===== src/rtl/branch_pkg.sv =====
// branch_pkg: branch opcodes, resolve FSM states and branch decode helper
package branch_pkg;
  localparam logic [3:0] OP_BEQ = 4'b1100;
  localparam logic [3:0] OP_BNE = 4'b1101;
  localparam logic [3:0] OP_BLT = 4'b1110;
  localparam logic [3:0] OP_BGE = 4'b1111;
  typedef enum logic {IDLE, REDIRECT} state_t;
  function automatic logic is_branch(input logic [3:0] op);
    return op inside {OP_BEQ, OP_BNE, OP_BLT, OP_BGE};
  endfunction
endpackage


===== src/rtl/branch_cond_eval.sv =====
// branch_cond_eval: decodes branch ids and evaluates the condition from the ALU difference bits
module branch_cond_eval import branch_pkg::*; #(
  parameter int WIDTH = 16,
  parameter int OP_W = 4
) (
  input  logic [OP_W-1:0]  in_inst_id,
  input  logic [WIDTH-1:0] in_result,
  output logic             is_branch,
  output logic             taken
);
  always_comb begin
    is_branch = branch_pkg::is_branch(in_inst_id);
    taken = is_branch && (in_inst_id == OP_BEQ ? in_result == '0 :
                          in_inst_id == OP_BNE ? in_result != '0 :
                          in_inst_id == OP_BLT ? in_result[WIDTH-1] : !in_result[WIDTH-1]);
  end
endmodule


===== src/rtl/branch_resolve_unit.sv =====
// branch_resolve_unit: resolves branches, offers a handshaked PC redirect with a one-cycle flush, keeps saturating stats
module branch_resolve_unit import branch_pkg::*; #(
  parameter int WIDTH = 16,
  parameter int OP_W = 4,
  parameter int CNT_W = 16
) (
  input  logic             clk,
  input  logic             reset,
  input  logic             in_valid,
  output logic             in_ready,
  input  logic [OP_W-1:0]  in_inst_id,
  input  logic [WIDTH-1:0] in_result,
  input  logic [WIDTH-1:0] in_pc,
  input  logic [WIDTH-1:0] in_offset,
  output logic             redirect_valid,
  input  logic             redirect_ready,
  output logic [WIDTH-1:0] redirect_pc,
  output logic             flush,
  output logic [CNT_W-1:0] branch_count,
  output logic [CNT_W-1:0] taken_count
);
  state_t state, state_nxt;
  logic is_br, taken, accept;
  branch_cond_eval #(.WIDTH(WIDTH), .OP_W(OP_W)) u_cond (
    .in_inst_id(in_inst_id),
    .in_result(in_result),
    .is_branch(is_br),
    .taken(taken)
  );
  always_comb begin
    in_ready = reset && state == IDLE;
    redirect_valid = state == REDIRECT;
    accept = in_valid && in_ready;
    state_nxt = state == IDLE ? (accept && taken ? REDIRECT : IDLE) : (redirect_ready ? IDLE : REDIRECT);
  end
  always_ff @(posedge clk) begin
    if (!reset) begin
      state <= IDLE;
      redirect_pc <= '0;
      flush <= 1'b0;
      branch_count <= '0;
      taken_count <= '0;
    end else begin
      state <= state_nxt;
      flush <= accept && taken;
      if (accept && taken) redirect_pc <= in_pc + WIDTH'(1) + in_offset;
      if (accept && is_br && !(&branch_count)) branch_count <= branch_count + CNT_W'(1);
      if (accept && taken && !(&taken_count)) taken_count <= taken_count + CNT_W'(1);
    end
  end
endmodule


===== config.mk =====
export PLATFORM = asap7
export DESIGN_NAME = branch_resolve_unit
export DESIGN_NICKNAME = d
export VERILOG_FILES = /design/src/rtl/branch_pkg.sv /design/src/rtl/branch_cond_eval.sv /design/src/rtl/branch_resolve_unit.sv
export SDC_FILE = /design/constraint.sdc
export NUM_CORES = 1
export LEC_CHECK = 0
export ABC_CLOCK_PERIOD_IN_PS = 330
export BUFFER_PORTS_ARGS = -buffer_cell BUFx2_ASAP7_75t_R
export CAP_MARGIN = 40
export CORE_MARGIN = 0.75
export CORE_UTILIZATION = 53
export CORNER = BC
export DETAILED_ROUTE_END_ITERATION = 7
export GPL_TIMING_DRIVEN = 0
export PLACE_DENSITY = 0.81
export SYNTH_ARGS = -nofsm -noshare
export SYNTH_HDL_FRONTEND = slang
export SYNTH_SLANG_ARGS = --single-unit

===== constraint.sdc =====
# times in ps, capacitances in fF
create_clock -name clk -period 330 [get_ports clk]
set_clock_uncertainty 5 [all_clocks]
set_input_delay 16.5 -clock clk [delete_from_list [all_inputs] [get_ports clk]]
set_output_delay 16.5 -clock clk [all_outputs]
set_load 1 [all_outputs]

==> impl_metrics.json, run 1 <==
{
  "die_area_um2": 117,
  "row_count": 34,
  "synth_top_cell_by_area": "DFFHQNx1",
  "rsz0062_at_grt": "no",
  "area_delta_synth_final_pct": 24.1,
  "maxCapViolCount": 0,
  "die-width_um": 10.8,
  "n_antenna_cell": 0,
  "synthArstFlopShare_pct": 0,
  "postCtsSetupBuffers": 0,
  "r2r_slack_ps": 33,
  "start_util_pct": 54.0,
  "synthFlopType": "DFFHQNx1",
  "core-area_um2": 85.3,
  "clkLatencyLatePin_ps": 43,
  "vias": 3579,
  "initialDrtViolationCount": 74,
  "cp.required_ps": 370,
  "num-nets-final": 548,
  "fin_cells": 560,
  "setup_viol": 0,
  "nFillCells": 474,
  "start_kind": "register",
  "yosysTopAreaCellShare_pct": 31.7,
  "synth_nets": 432,
  "overflow": 0,
  "grt_pass1_vias": 3494,
  "vias_per_cell": 6.39,
  "dpl.hpwl_um": 714,
  "track_usage_pct": 9.12,
  "status": "finished, final reports clean",
  "cp-end-kind": "register",
  "yosys_warnings": 1,
  "hold_class": "input pin to register",
  "synth_area_leaders": "DFFHQNx1, XNOR2x2, INVx1, AND3x1, XOR2x2",
  "netlist-cell-type-count": 32,
  "leakage_nw": 38.4,
  "max-vdd-ir-drop_uv": 3200,
  "final_common_cell": "BUFx2",
  "worstPathArrival_ps": 337,
  "fin_tns_setup_ps": 0,
  "ys_ff_latch": 50,
  "netlist_instances": 375,
  "dp.cells": 548,
  "synth.avg_cell_area_um2": 0.123,
  "root_buffer": "BUFx2",
  "synth_area_um2": 46.1,
  "numCtsBuffers": 5,
  "grt_max_degree": 16,
  "worst_slew_pin_slew_ps": 49.7,
  "drc_errors": 0,
  "setup.worst_path.class": "register to register",
  "seq_area_frac_synth_pct": 31.7,
  "wl_um": 856,
  "final_antenna_net_count": 0,
  "die_height_um": 10.8,
  "path_max_fanout": 10,
  "cts.sinks": 50,
  "pin_count": 107,
  "clk_path_buf_depth": 2,
  "post-route-period-util_pct": 90.0,
  "port_buffers": 105,
  "cts_htree_levels": 2,
  "firstDrtPassIters": 4,
  "final_cell_mix": "BUFx2, INVx1, DFFHQNx1",
  "grt_pass1_wl_mm": 1.40,
  "clkTransAtPathRegs_ps": 33,
  "cts_tree": "done",
  "drv_slew": 0,
  "min_period_ps": 297,
  "hold_violations": 0,
  "drive_above_1_share_pct": 48.0,
  "place_congestion": 0.550,
  "pwr_density_cell_nw_per_um2": 9090,
  "max_slew_margin_pct": 84.5,
  "wl_per_cell_um": 1.53,
  "fmax_mhz": 3370
}
-- Yosys cell counts (10+ instances only) --
library cell	count
NAND2x1	14
MAJx2	10
OA21x2	11
NOR2x1	13
AND2x2	22
OA211x2	13
INVx1	60
DFFHQNx1	50
AO21x1	19
OR2x2	13
XNOR2x2	23
OR3x1	15
OAI21x1	16
AND3x1	25
XOR2x2	13
-- cell families (layout without fill, tap and decap cells) --
family / after synthesis / after routing / share of synthesized area [%]
buffers and inverters: 71 / 188 / 7.57
AOI/OAI and AO/OA: 80 / 80 / 19.6
and+or+nand+nor: 127 / 127 / 25.4
adders and majority gates: 11 / 11 / 3.29
DFF: 50 / 50 / 31.7
xor gates and xnor gates: 36 / 36 / 12.5
-- area by class of cell --
type | instances | area, um2 | share of cell area [%]
buffer | 10 | 0.802 | 1.40
inverter | 61 | 2.68 | 4.70
multi-input combinational | 254 | 28.0 | 49.0
clock buffer | 8 | 1.15 | 2.02
tap | 68 | 1.98 | 3.47
timing repair buffer | 109 | 7.95 | 13.9
sequential | 50 | 14.6 | 25.5
-- layer usage --
layer / vias up / wire length (um) / track usage [%]
M7: - / 0 / 0
M2: 1834 / 318 / 19.0
M1: 1495 / - / -
M6: 0 / 0 / 0
M4: 62 / 73 / 2.10
M5: 0 / 45 / 3.60
M3: 188 / 419 / 19.3
-- timing repair --
action                     CTS  global route
hold buffers                 3             1
hold endpoints to repair     2             1
gates resized for setup      0             0
setup endpoints to repair    0             0
-- stage by stage --
stage / utilization (%) / setup WS (ps) / hold WS [ps] / total power, mW / cell area (um2)
finish: 67.0 / 33.0 / 9.12 / 0.519 / 57.1
global route: 67.0 / 28.4 / 8.52 / 0.531 / 57.1
CTS: 66.9 / 34.8 / 0.588 / 0.520 / 57.1
detailed placement: 65.3 / 30.1 / 31.4 / 0.363 / 55.7
global placement: 65.3 / 34.2 / 31.4 / 0.362 / 55.7
floorplan: - / 48.2 / 19.0 / 0.331 / 46.1
-- flip-flops by register name (all words and copies together), names as in the netlist --
register        flops
branch_count       16
taken_count        16
redirect_valid      1
flush               1
redirect_pc        16
-- power breakdown --
part / switching [mW] / leakage, nW / internal [mW]
combinational: 0.0525 / 29.2 / 0.0694
clock: 0.0757 / 0.989 / 0.0890
sequential: 0.00137 / 8.24 / 0.231
-- path summary, 6_finish.rpt --
check,endpoint,cells past startpoint,startpoint
hold / removal,redirect_valid,5,redirect_ready
hold reg to reg,branch_count[15],1,branch_count[15]
setup reg to reg,taken_count[8],8,taken_count[2]
setup / recovery,taken_count[8],8,taken_count[2]
-- critical path, cell delays in order (launching register included) --
cell	delay [ps]
DFFHQNx1	52
OR4x1	40
OR5x1	46
OR5x1	44
OR3x2	33
NAND2x2	21
BUFx6f	22
OAI21x1	7
OA211x2	27
No activity file was read; power rests on OpenSTA's default activity.
==> inputs of run 2 (changes only) <==
--- a/config.mk
+++ b/config.mk
@@ -8,12 +8,14 @@
 export ABC_CLOCK_PERIOD_IN_PS = 330
 export BUFFER_PORTS_ARGS = -buffer_cell BUFx2_ASAP7_75t_R
 export CAP_MARGIN = 40
+export CELL_PAD_IN_SITES_DETAIL_PLACEMENT = 0
+export CELL_PAD_IN_SITES_GLOBAL_PLACEMENT = 1
 export CORE_MARGIN = 0.75
-export CORE_UTILIZATION = 53
+export CORE_UTILIZATION = 40
 export CORNER = BC
 export DETAILED_ROUTE_END_ITERATION = 7
 export GPL_TIMING_DRIVEN = 0
-export PLACE_DENSITY = 0.81
+export PLACE_DENSITY = 0.8
 export SYNTH_ARGS = -nofsm -noshare
 export SYNTH_HDL_FRONTEND = slang
 export SYNTH_SLANG_ARGS = --single-unit
==> run 2 against run 1 <==
Compared with the run above: worst setup slack improved by 1.7 ps; global-route usage fell by 1.9 points; critical path type unchanged; combinational power barely moved; non-clock buffer count did not move; largest cell class unchanged.
==> impl_metrics.json, run 2 (synthesis gave the netlist of run 1 again) <==
{
  "die_area_um2": 150,
  "nFillCells": 619,
  "min_to": "redirect_valid",
  "pwr-share-seq_pct": 49.3,
  "pin_count": 107,
  "cp-startpoint": "taken_count[2]",
  "wl_um": 887,
  "path_max_fanout": 10,
  "p_total_uw": 472,
  "final_cell_mix": "BUFx2, INVx1, DFFHQNx1",
  "m2_length_um": 358,
  "start_util_pct": 40.9,
  "hold_class": "input pin to register",
  "final_antenna_net_count": 0,
  "start_kind": "register",
  "pwr-share-clk_pct": 24.9,
  "slowest_stage": "DFFHQNx1",
  "leakage_nw": 37.9,
  "setup.worst_path.class": "register to register",
  "fmax_mhz": 3390,
  "cts_htree_levels": 2,
  "post-route-period-util_pct": 89.5,
  "port_buffers": 105,
  "n_antenna_cell": 0,
  "rr_worst_depth": 8,
  "firstDrtPassIters": 3,
  "cp_slowest_stage_delay_ps": 48,
  "internal_power_uw": 346,
  "clk_path_buf_depth": 2,
  "core-area_um2": 113,
  "combPwrFrac_pct": 25.9,
  "max_slew_margin_pct": 85.4,
  "root_buffer": "BUFx4",
  "cts_resized": 0,
  "drc_errors": 0,
  "pwr_density_cell_nw_per_um2": 8280,
  "cp-end-kind": "register",
  "drv_slew": 0,
  "worstPathArrival_ps": 335,
  "maxCapViolCount": 0,
  "rr_startpoint": "taken_count[2]",
  "path_common_cell": "OR5x1",
  "cp.required_ps": 370,
  "row_count": 39,
  "final_common_cell": "BUFx2",
  "clkTransAtPathRegs_ps": 21,
  "cp_cell_sequence": "OR4x1 -> OR5x1 -> OR5x1 -> OR3x2 -> NAND2x2 -> BUFx6f -> OAI21x1 -> OA211x2",
  "status": "finished, final reports clean",
  "cts.sinks": 50,
  "rsz0062_at_grt": "no",
  "numCtsBuffers": 5,
  "timing.rr.end": "taken_count[8]",
  "drive_above_1_share_pct": 47.9,
  "cts_tree": "done",
  "initialDrtViolationCount": 55,
  "min_period_ps": 295,
  "die-width_um": 12.2,
  "grt_max_degree": 15,
  "die_height_um": 12.2,
  "wl_per_cell_um": 1.56,
  "hold_violations": 0,
  "grt_pass1_wl_mm": 1.46,
  "r2r_slack_ps": 35,
  "vias_per_cell": 6.23,
  "switching_share_pct": 26.6,
  "max-vdd-ir-drop_uv": 2960,
  "vias": 3543,
  "area_delta_synth_final_pct": 23.7,
  "wl_m3_um": 421,
  "fin_tns_setup_ps": 0,
  "crit_family": "simple AND/OR/NAND/NOR gates",
  "reg_top3": "branch_count x16, redirect_pc x16, taken_count x16",
  "cp_num_buf_inv": 1,
  "hp-start": "redirect_ready",
  "dpl.hpwl_um": 736,
  "wl_m4_um": 63,
  "worst_slew_pin_slew_ps": 46.8,
  "grt_pass1_vias": 3494,
  "clkLatencyLatePin_ps": 43,
  "track_usage_pct": 7.26,
  "num-nets-final": 548,
  "setup_viol": 0,
  "whs_path_depth": 5,
  "overflow": 0,
  "place_congestion": 0.551,
  "power.switching_uw": 126
}
-- run 2: changes by cell type in the layout (fill, tap and decap cells not counted), sizes merged --
cell / before / now
INV: 61 / 62
BUF: 127 / 125
-- run 2: timing repair --
action                                 in CTS  in global routing
hold buffers                                3                  1
endpoints found under the hold margin       2                  1
setup buffers                               0                  0
-- run 2: worst min-delay path, cell delays in order --
cell	delay (ps)
BUFx2	10
BUFx2	11
BUFx2	12
NOR2x1	5
AO21x1	13
-- run 2: power by group through the flow --
stage	Sequential, mW	Clock, mW	Combinational (mW)
floorplan	0.242	0	0.0898
global placement	0.242	0	0.121
detailed placement	0.242	0	0.122
CTS	0.232	0.119	0.123
global route	0.232	0.125	0.128
finish	0.232	0.117	0.122
-- run 2: worst max-delay path by stage --
| stage | to | cells past startpoint | slack, ps |
|---|---|---|---|
| 4_1_cts | taken_count[8] | 8 | 38 |
| 6_report | taken_count[8] | 8 | 35 |
| 3_5_place_dp | taken_count[8] | 8 | 32 |
| 2_1_floorplan | taken_count[8] | 8 | 48 |
| 3_3_place_gp | taken_count[8] | 8 | 33 |
| 5_1_grt | taken_count[8] | 8 | 29 |
-- run 2: layer usage --
metal / GRT usage (%) / vias to the layer above / share of wire (%)
M7: 0 / - / 0
M6: 0 / 0 / 0
M5: 2.55 / 0 / 5.0
M4: 2.17 / 64 / 7.1
M3: 14.4 / 176 / 47
M2: 16.3 / 1809 / 40
M1: - / 1494 / -
-- run 2: metrics by stage --
step                std cells  instance area (um2)  hold WS (ps)  util, %  setup WS, ps
floorplan                 375                 46.1          19.0        -          48.2
global placement          558                 56.0          31.4     49.7          32.8
detailed placement        558                 56.0          31.5     49.7          32.2
CTS                       568                 56.9         0.477     50.5          37.7
global route              569                 57.0          7.42     50.6          28.7
finish                    569                 57.0          7.49     50.6          34.7
-- run 2: layout make-up --
cell class	count	area [um2]	share of cell area (%)
Sequential cell	50	14.6	25.6
Timing Repair Buffer	109	7.95	13.9
Tap cell	78	2.27	3.99
Inverter	61	2.68	4.71
Clock inverter	1	0.0729	0.128
Buffer	10	0.802	1.41
Multi-Input combinational cell	254	28.0	49.1
Clock buffer	6	0.627	1.10
==> inputs of run 3 (changes only) <==
--- a/config.mk
+++ b/config.mk
@@ -5,17 +5,16 @@
 export SDC_FILE = /design/constraint.sdc
 export NUM_CORES = 1
 export LEC_CHECK = 0
-export ABC_CLOCK_PERIOD_IN_PS = 330
+export ABC_CLOCK_PERIOD_IN_PS = 350
 export BUFFER_PORTS_ARGS = -buffer_cell BUFx2_ASAP7_75t_R
-export CAP_MARGIN = 40
 export CELL_PAD_IN_SITES_DETAIL_PLACEMENT = 0
 export CELL_PAD_IN_SITES_GLOBAL_PLACEMENT = 1
 export CORE_MARGIN = 0.75
-export CORE_UTILIZATION = 40
+export CORE_UTILIZATION = 44
 export CORNER = BC
 export DETAILED_ROUTE_END_ITERATION = 7
 export GPL_TIMING_DRIVEN = 0
-export PLACE_DENSITY = 0.8
+export PLACE_DENSITY = 0.95
 export SYNTH_ARGS = -nofsm -noshare
 export SYNTH_HDL_FRONTEND = slang
 export SYNTH_SLANG_ARGS = --single-unit
==> constraint.sdc (replaced) <==
# times in ps, capacitances in fF
create_clock -name clk -period 350 [get_ports clk]
set_clock_uncertainty 5 [all_clocks]
set_input_delay 17.5 -clock clk [delete_from_list [all_inputs] [get_ports clk]]
set_output_delay 17.5 -clock clk [all_outputs]
set_load 1 [all_outputs]
==> run 3 against run 2 <==
Compared with the run above: worst setup slack better by 19 ps; via count up 1.2%; first-iteration DRC count rose by 130%; power is 2.7% lower; combinational power decreased by 6%; final area fell by 0.23%; clock power up 7%; sequential cell count did not move; register-to-register slack better by 19 ps; wire length up 0.68%; largest cell class unchanged; largest power group unchanged.
==> impl_metrics.json, run 3 (synthesis gave the netlist of run 1 again) <==
{
  "numCtsBuffers": 5,
  "hold_violations": 0,
  "path_common_cell": "OR5x1",
  "rsz0062_at_grt": "no",
  "row_count": 37,
  "die_height_um": 11.7,
  "initialDrtViolationCount": 129,
  "pwr-share-clk_pct": 27.2,
  "maxCapViolCount": 0,
  "crit_family": "simple AND/OR/NAND/NOR gates",
  "pwr_density_cell_nw_per_um2": 8080,
  "hold_buffers": 2,
  "setup.worst_path.class": "register to register",
  "max-vdd-ir-drop_uv": 2550,
  "cp_cell_sequence": "OR4x1 -> OR5x1 -> OR5x1 -> OR3x2 -> NAND2x2 -> BUFx6f -> OAI21x1 -> OA211x2",
  "post-route-period-util_pct": 84.7,
  "clkLatencyLatePin_ps": 42,
  "dp.cells": 554,
  "switching_share_pct": 25.6,
  "cp_num_buf_inv": 1,
  "slowest_stage": "DFFHQNx1",
  "leakage_nw": 38.0,
  "pin_count": 107,
  "grt_max_degree": 15,
  "cp-end-kind": "register",
  "vias": 3586,
  "firstDrtPassIters": 4,
  "worst_slew_pin_slew_ps": 48.2,
  "wl_per_cell_um": 1.59,
  "fmax_mhz": 3380,
  "r2r_slack_ps": 54,
  "fin_cells": 563,
  "power.switching_uw": 118,
  "pwr-share-seq_pct": 47.8,
  "setup_viol": 0,
  "clkTransAtPathRegs_ps": 29,
  "final_antenna_net_count": 0,
  "internal_power_uw": 341,
  "root_buffer": "BUFx2",
  "max_slew_margin_pct": 84.9,
  "grt_pass1_vias": 3721,
  "hold_class": "input pin to register",
  "cts_tree": "done",
  "final_cell_mix": "BUFx2, INVx1, DFFHQNx1",
  "wl_um": 893,
  "design_area_um2": 56.8,
  "path_max_fanout": 10,
  "core-area_um2": 102,
  "worstPathArrival_ps": 334,
  "start_kind": "register",
  "port_buffers": 105,
  "cp.required_ps": 388,
  "clk_path_buf_depth": 2,
  "nFillCells": 595,
  "die-width_um": 11.7,
  "vias_per_cell": 6.37,
  "drc_errors": 0,
  "cts_resized": 0,
  "place_congestion": 0.534,
  "postCtsSetupBuffers": 0,
  "n_antenna_cell": 0,
  "cp_slowest_stage_delay_ps": 51,
  "grt_pass1_wl_mm": 1.50,
  "drive_above_1_share_pct": 47.6,
  "die_area_um2": 138,
  "overflow": 0,
  "start_util_pct": 45.2,
  "area_delta_synth_final_pct": 23.4,
  "num-nets-final": 546,
  "track_usage_pct": 8.08,
  "cts_htree_levels": 2,
  "final_common_cell": "BUFx2",
  "placedInstanceArea_um2": 55.9,
  "min_period_ps": 296,
  "utilization_pct": 55.8,
  "cts.sinks": 50,
  "hold_slack_ps": 1.29,
  "drv_slew": 0,
  "reg_top3": "branch_count x16, redirect_pc x16, taken_count x16",
  "status": "finished, final reports clean",
  "dpl.hpwl_um": 747,
  "fin_tns_setup_ps": 0,
  "combPwrFrac_pct": 25.0
}
[run 3: power by group through the flow]
stage                     Sequential (mW)  Combinational [mW]  Clock, mW
after global placement              0.228               0.114          0
after floorplan                     0.228              0.0847          0
final                               0.219               0.115      0.125
after CTS                           0.219               0.115      0.126
after detailed placement            0.228               0.115          0
after global routing                0.220               0.120      0.132
[run 3: metrics by stage]
step           total power [mW]  setup slack, ps
6_report                  0.459             53.7
5_1_grt                   0.471             47.8
4_1_cts                   0.461             56.5
3_5_place_dp              0.343             51.9
3_3_place_gp              0.342             54.0
2_1_floorplan             0.312             68.2
[run 3: final timing paths]
path                                       start               end  cells past startpoint
worst max-delay path              taken_count[2]    taken_count[8]                      8
worst min-delay path                in_offset[0]    redirect_pc[0]                      3
worst max register to register    taken_count[2]    taken_count[8]                      8
worst min register to register  branch_count[15]  branch_count[15]                      1
[run 3: worst min-delay path, delay by kind of cell]
family / cells / cell delay (ps)
xor+xnor: 1 / 18
buf+inv: 1 / 12
compound gates: 1 / 13
[run 3: final cells by class]
type / count / area, um2 / area share, %
plain buffers: 10 / 0.802 / 1.41
inverters: 61 / 2.68 / 4.72
well taps: 74 / 2.16 / 3.80
clock buffers: 7 / 0.831 / 1.46
multi-input cells: 254 / 28.0 / 49.2
repair buffers: 107 / 7.80 / 13.7
flip-flops and latches: 50 / 14.6 / 25.6
[run 3: metal layers]
layer	global-route usage, %	vias up	wire, um
M7	0	-	0
M4	2.47	68	70
M6	0	0	0
M5	2.44	0	45
M1	-	1490	-
M3	17.4	176	437
M2	16.9	1852	339
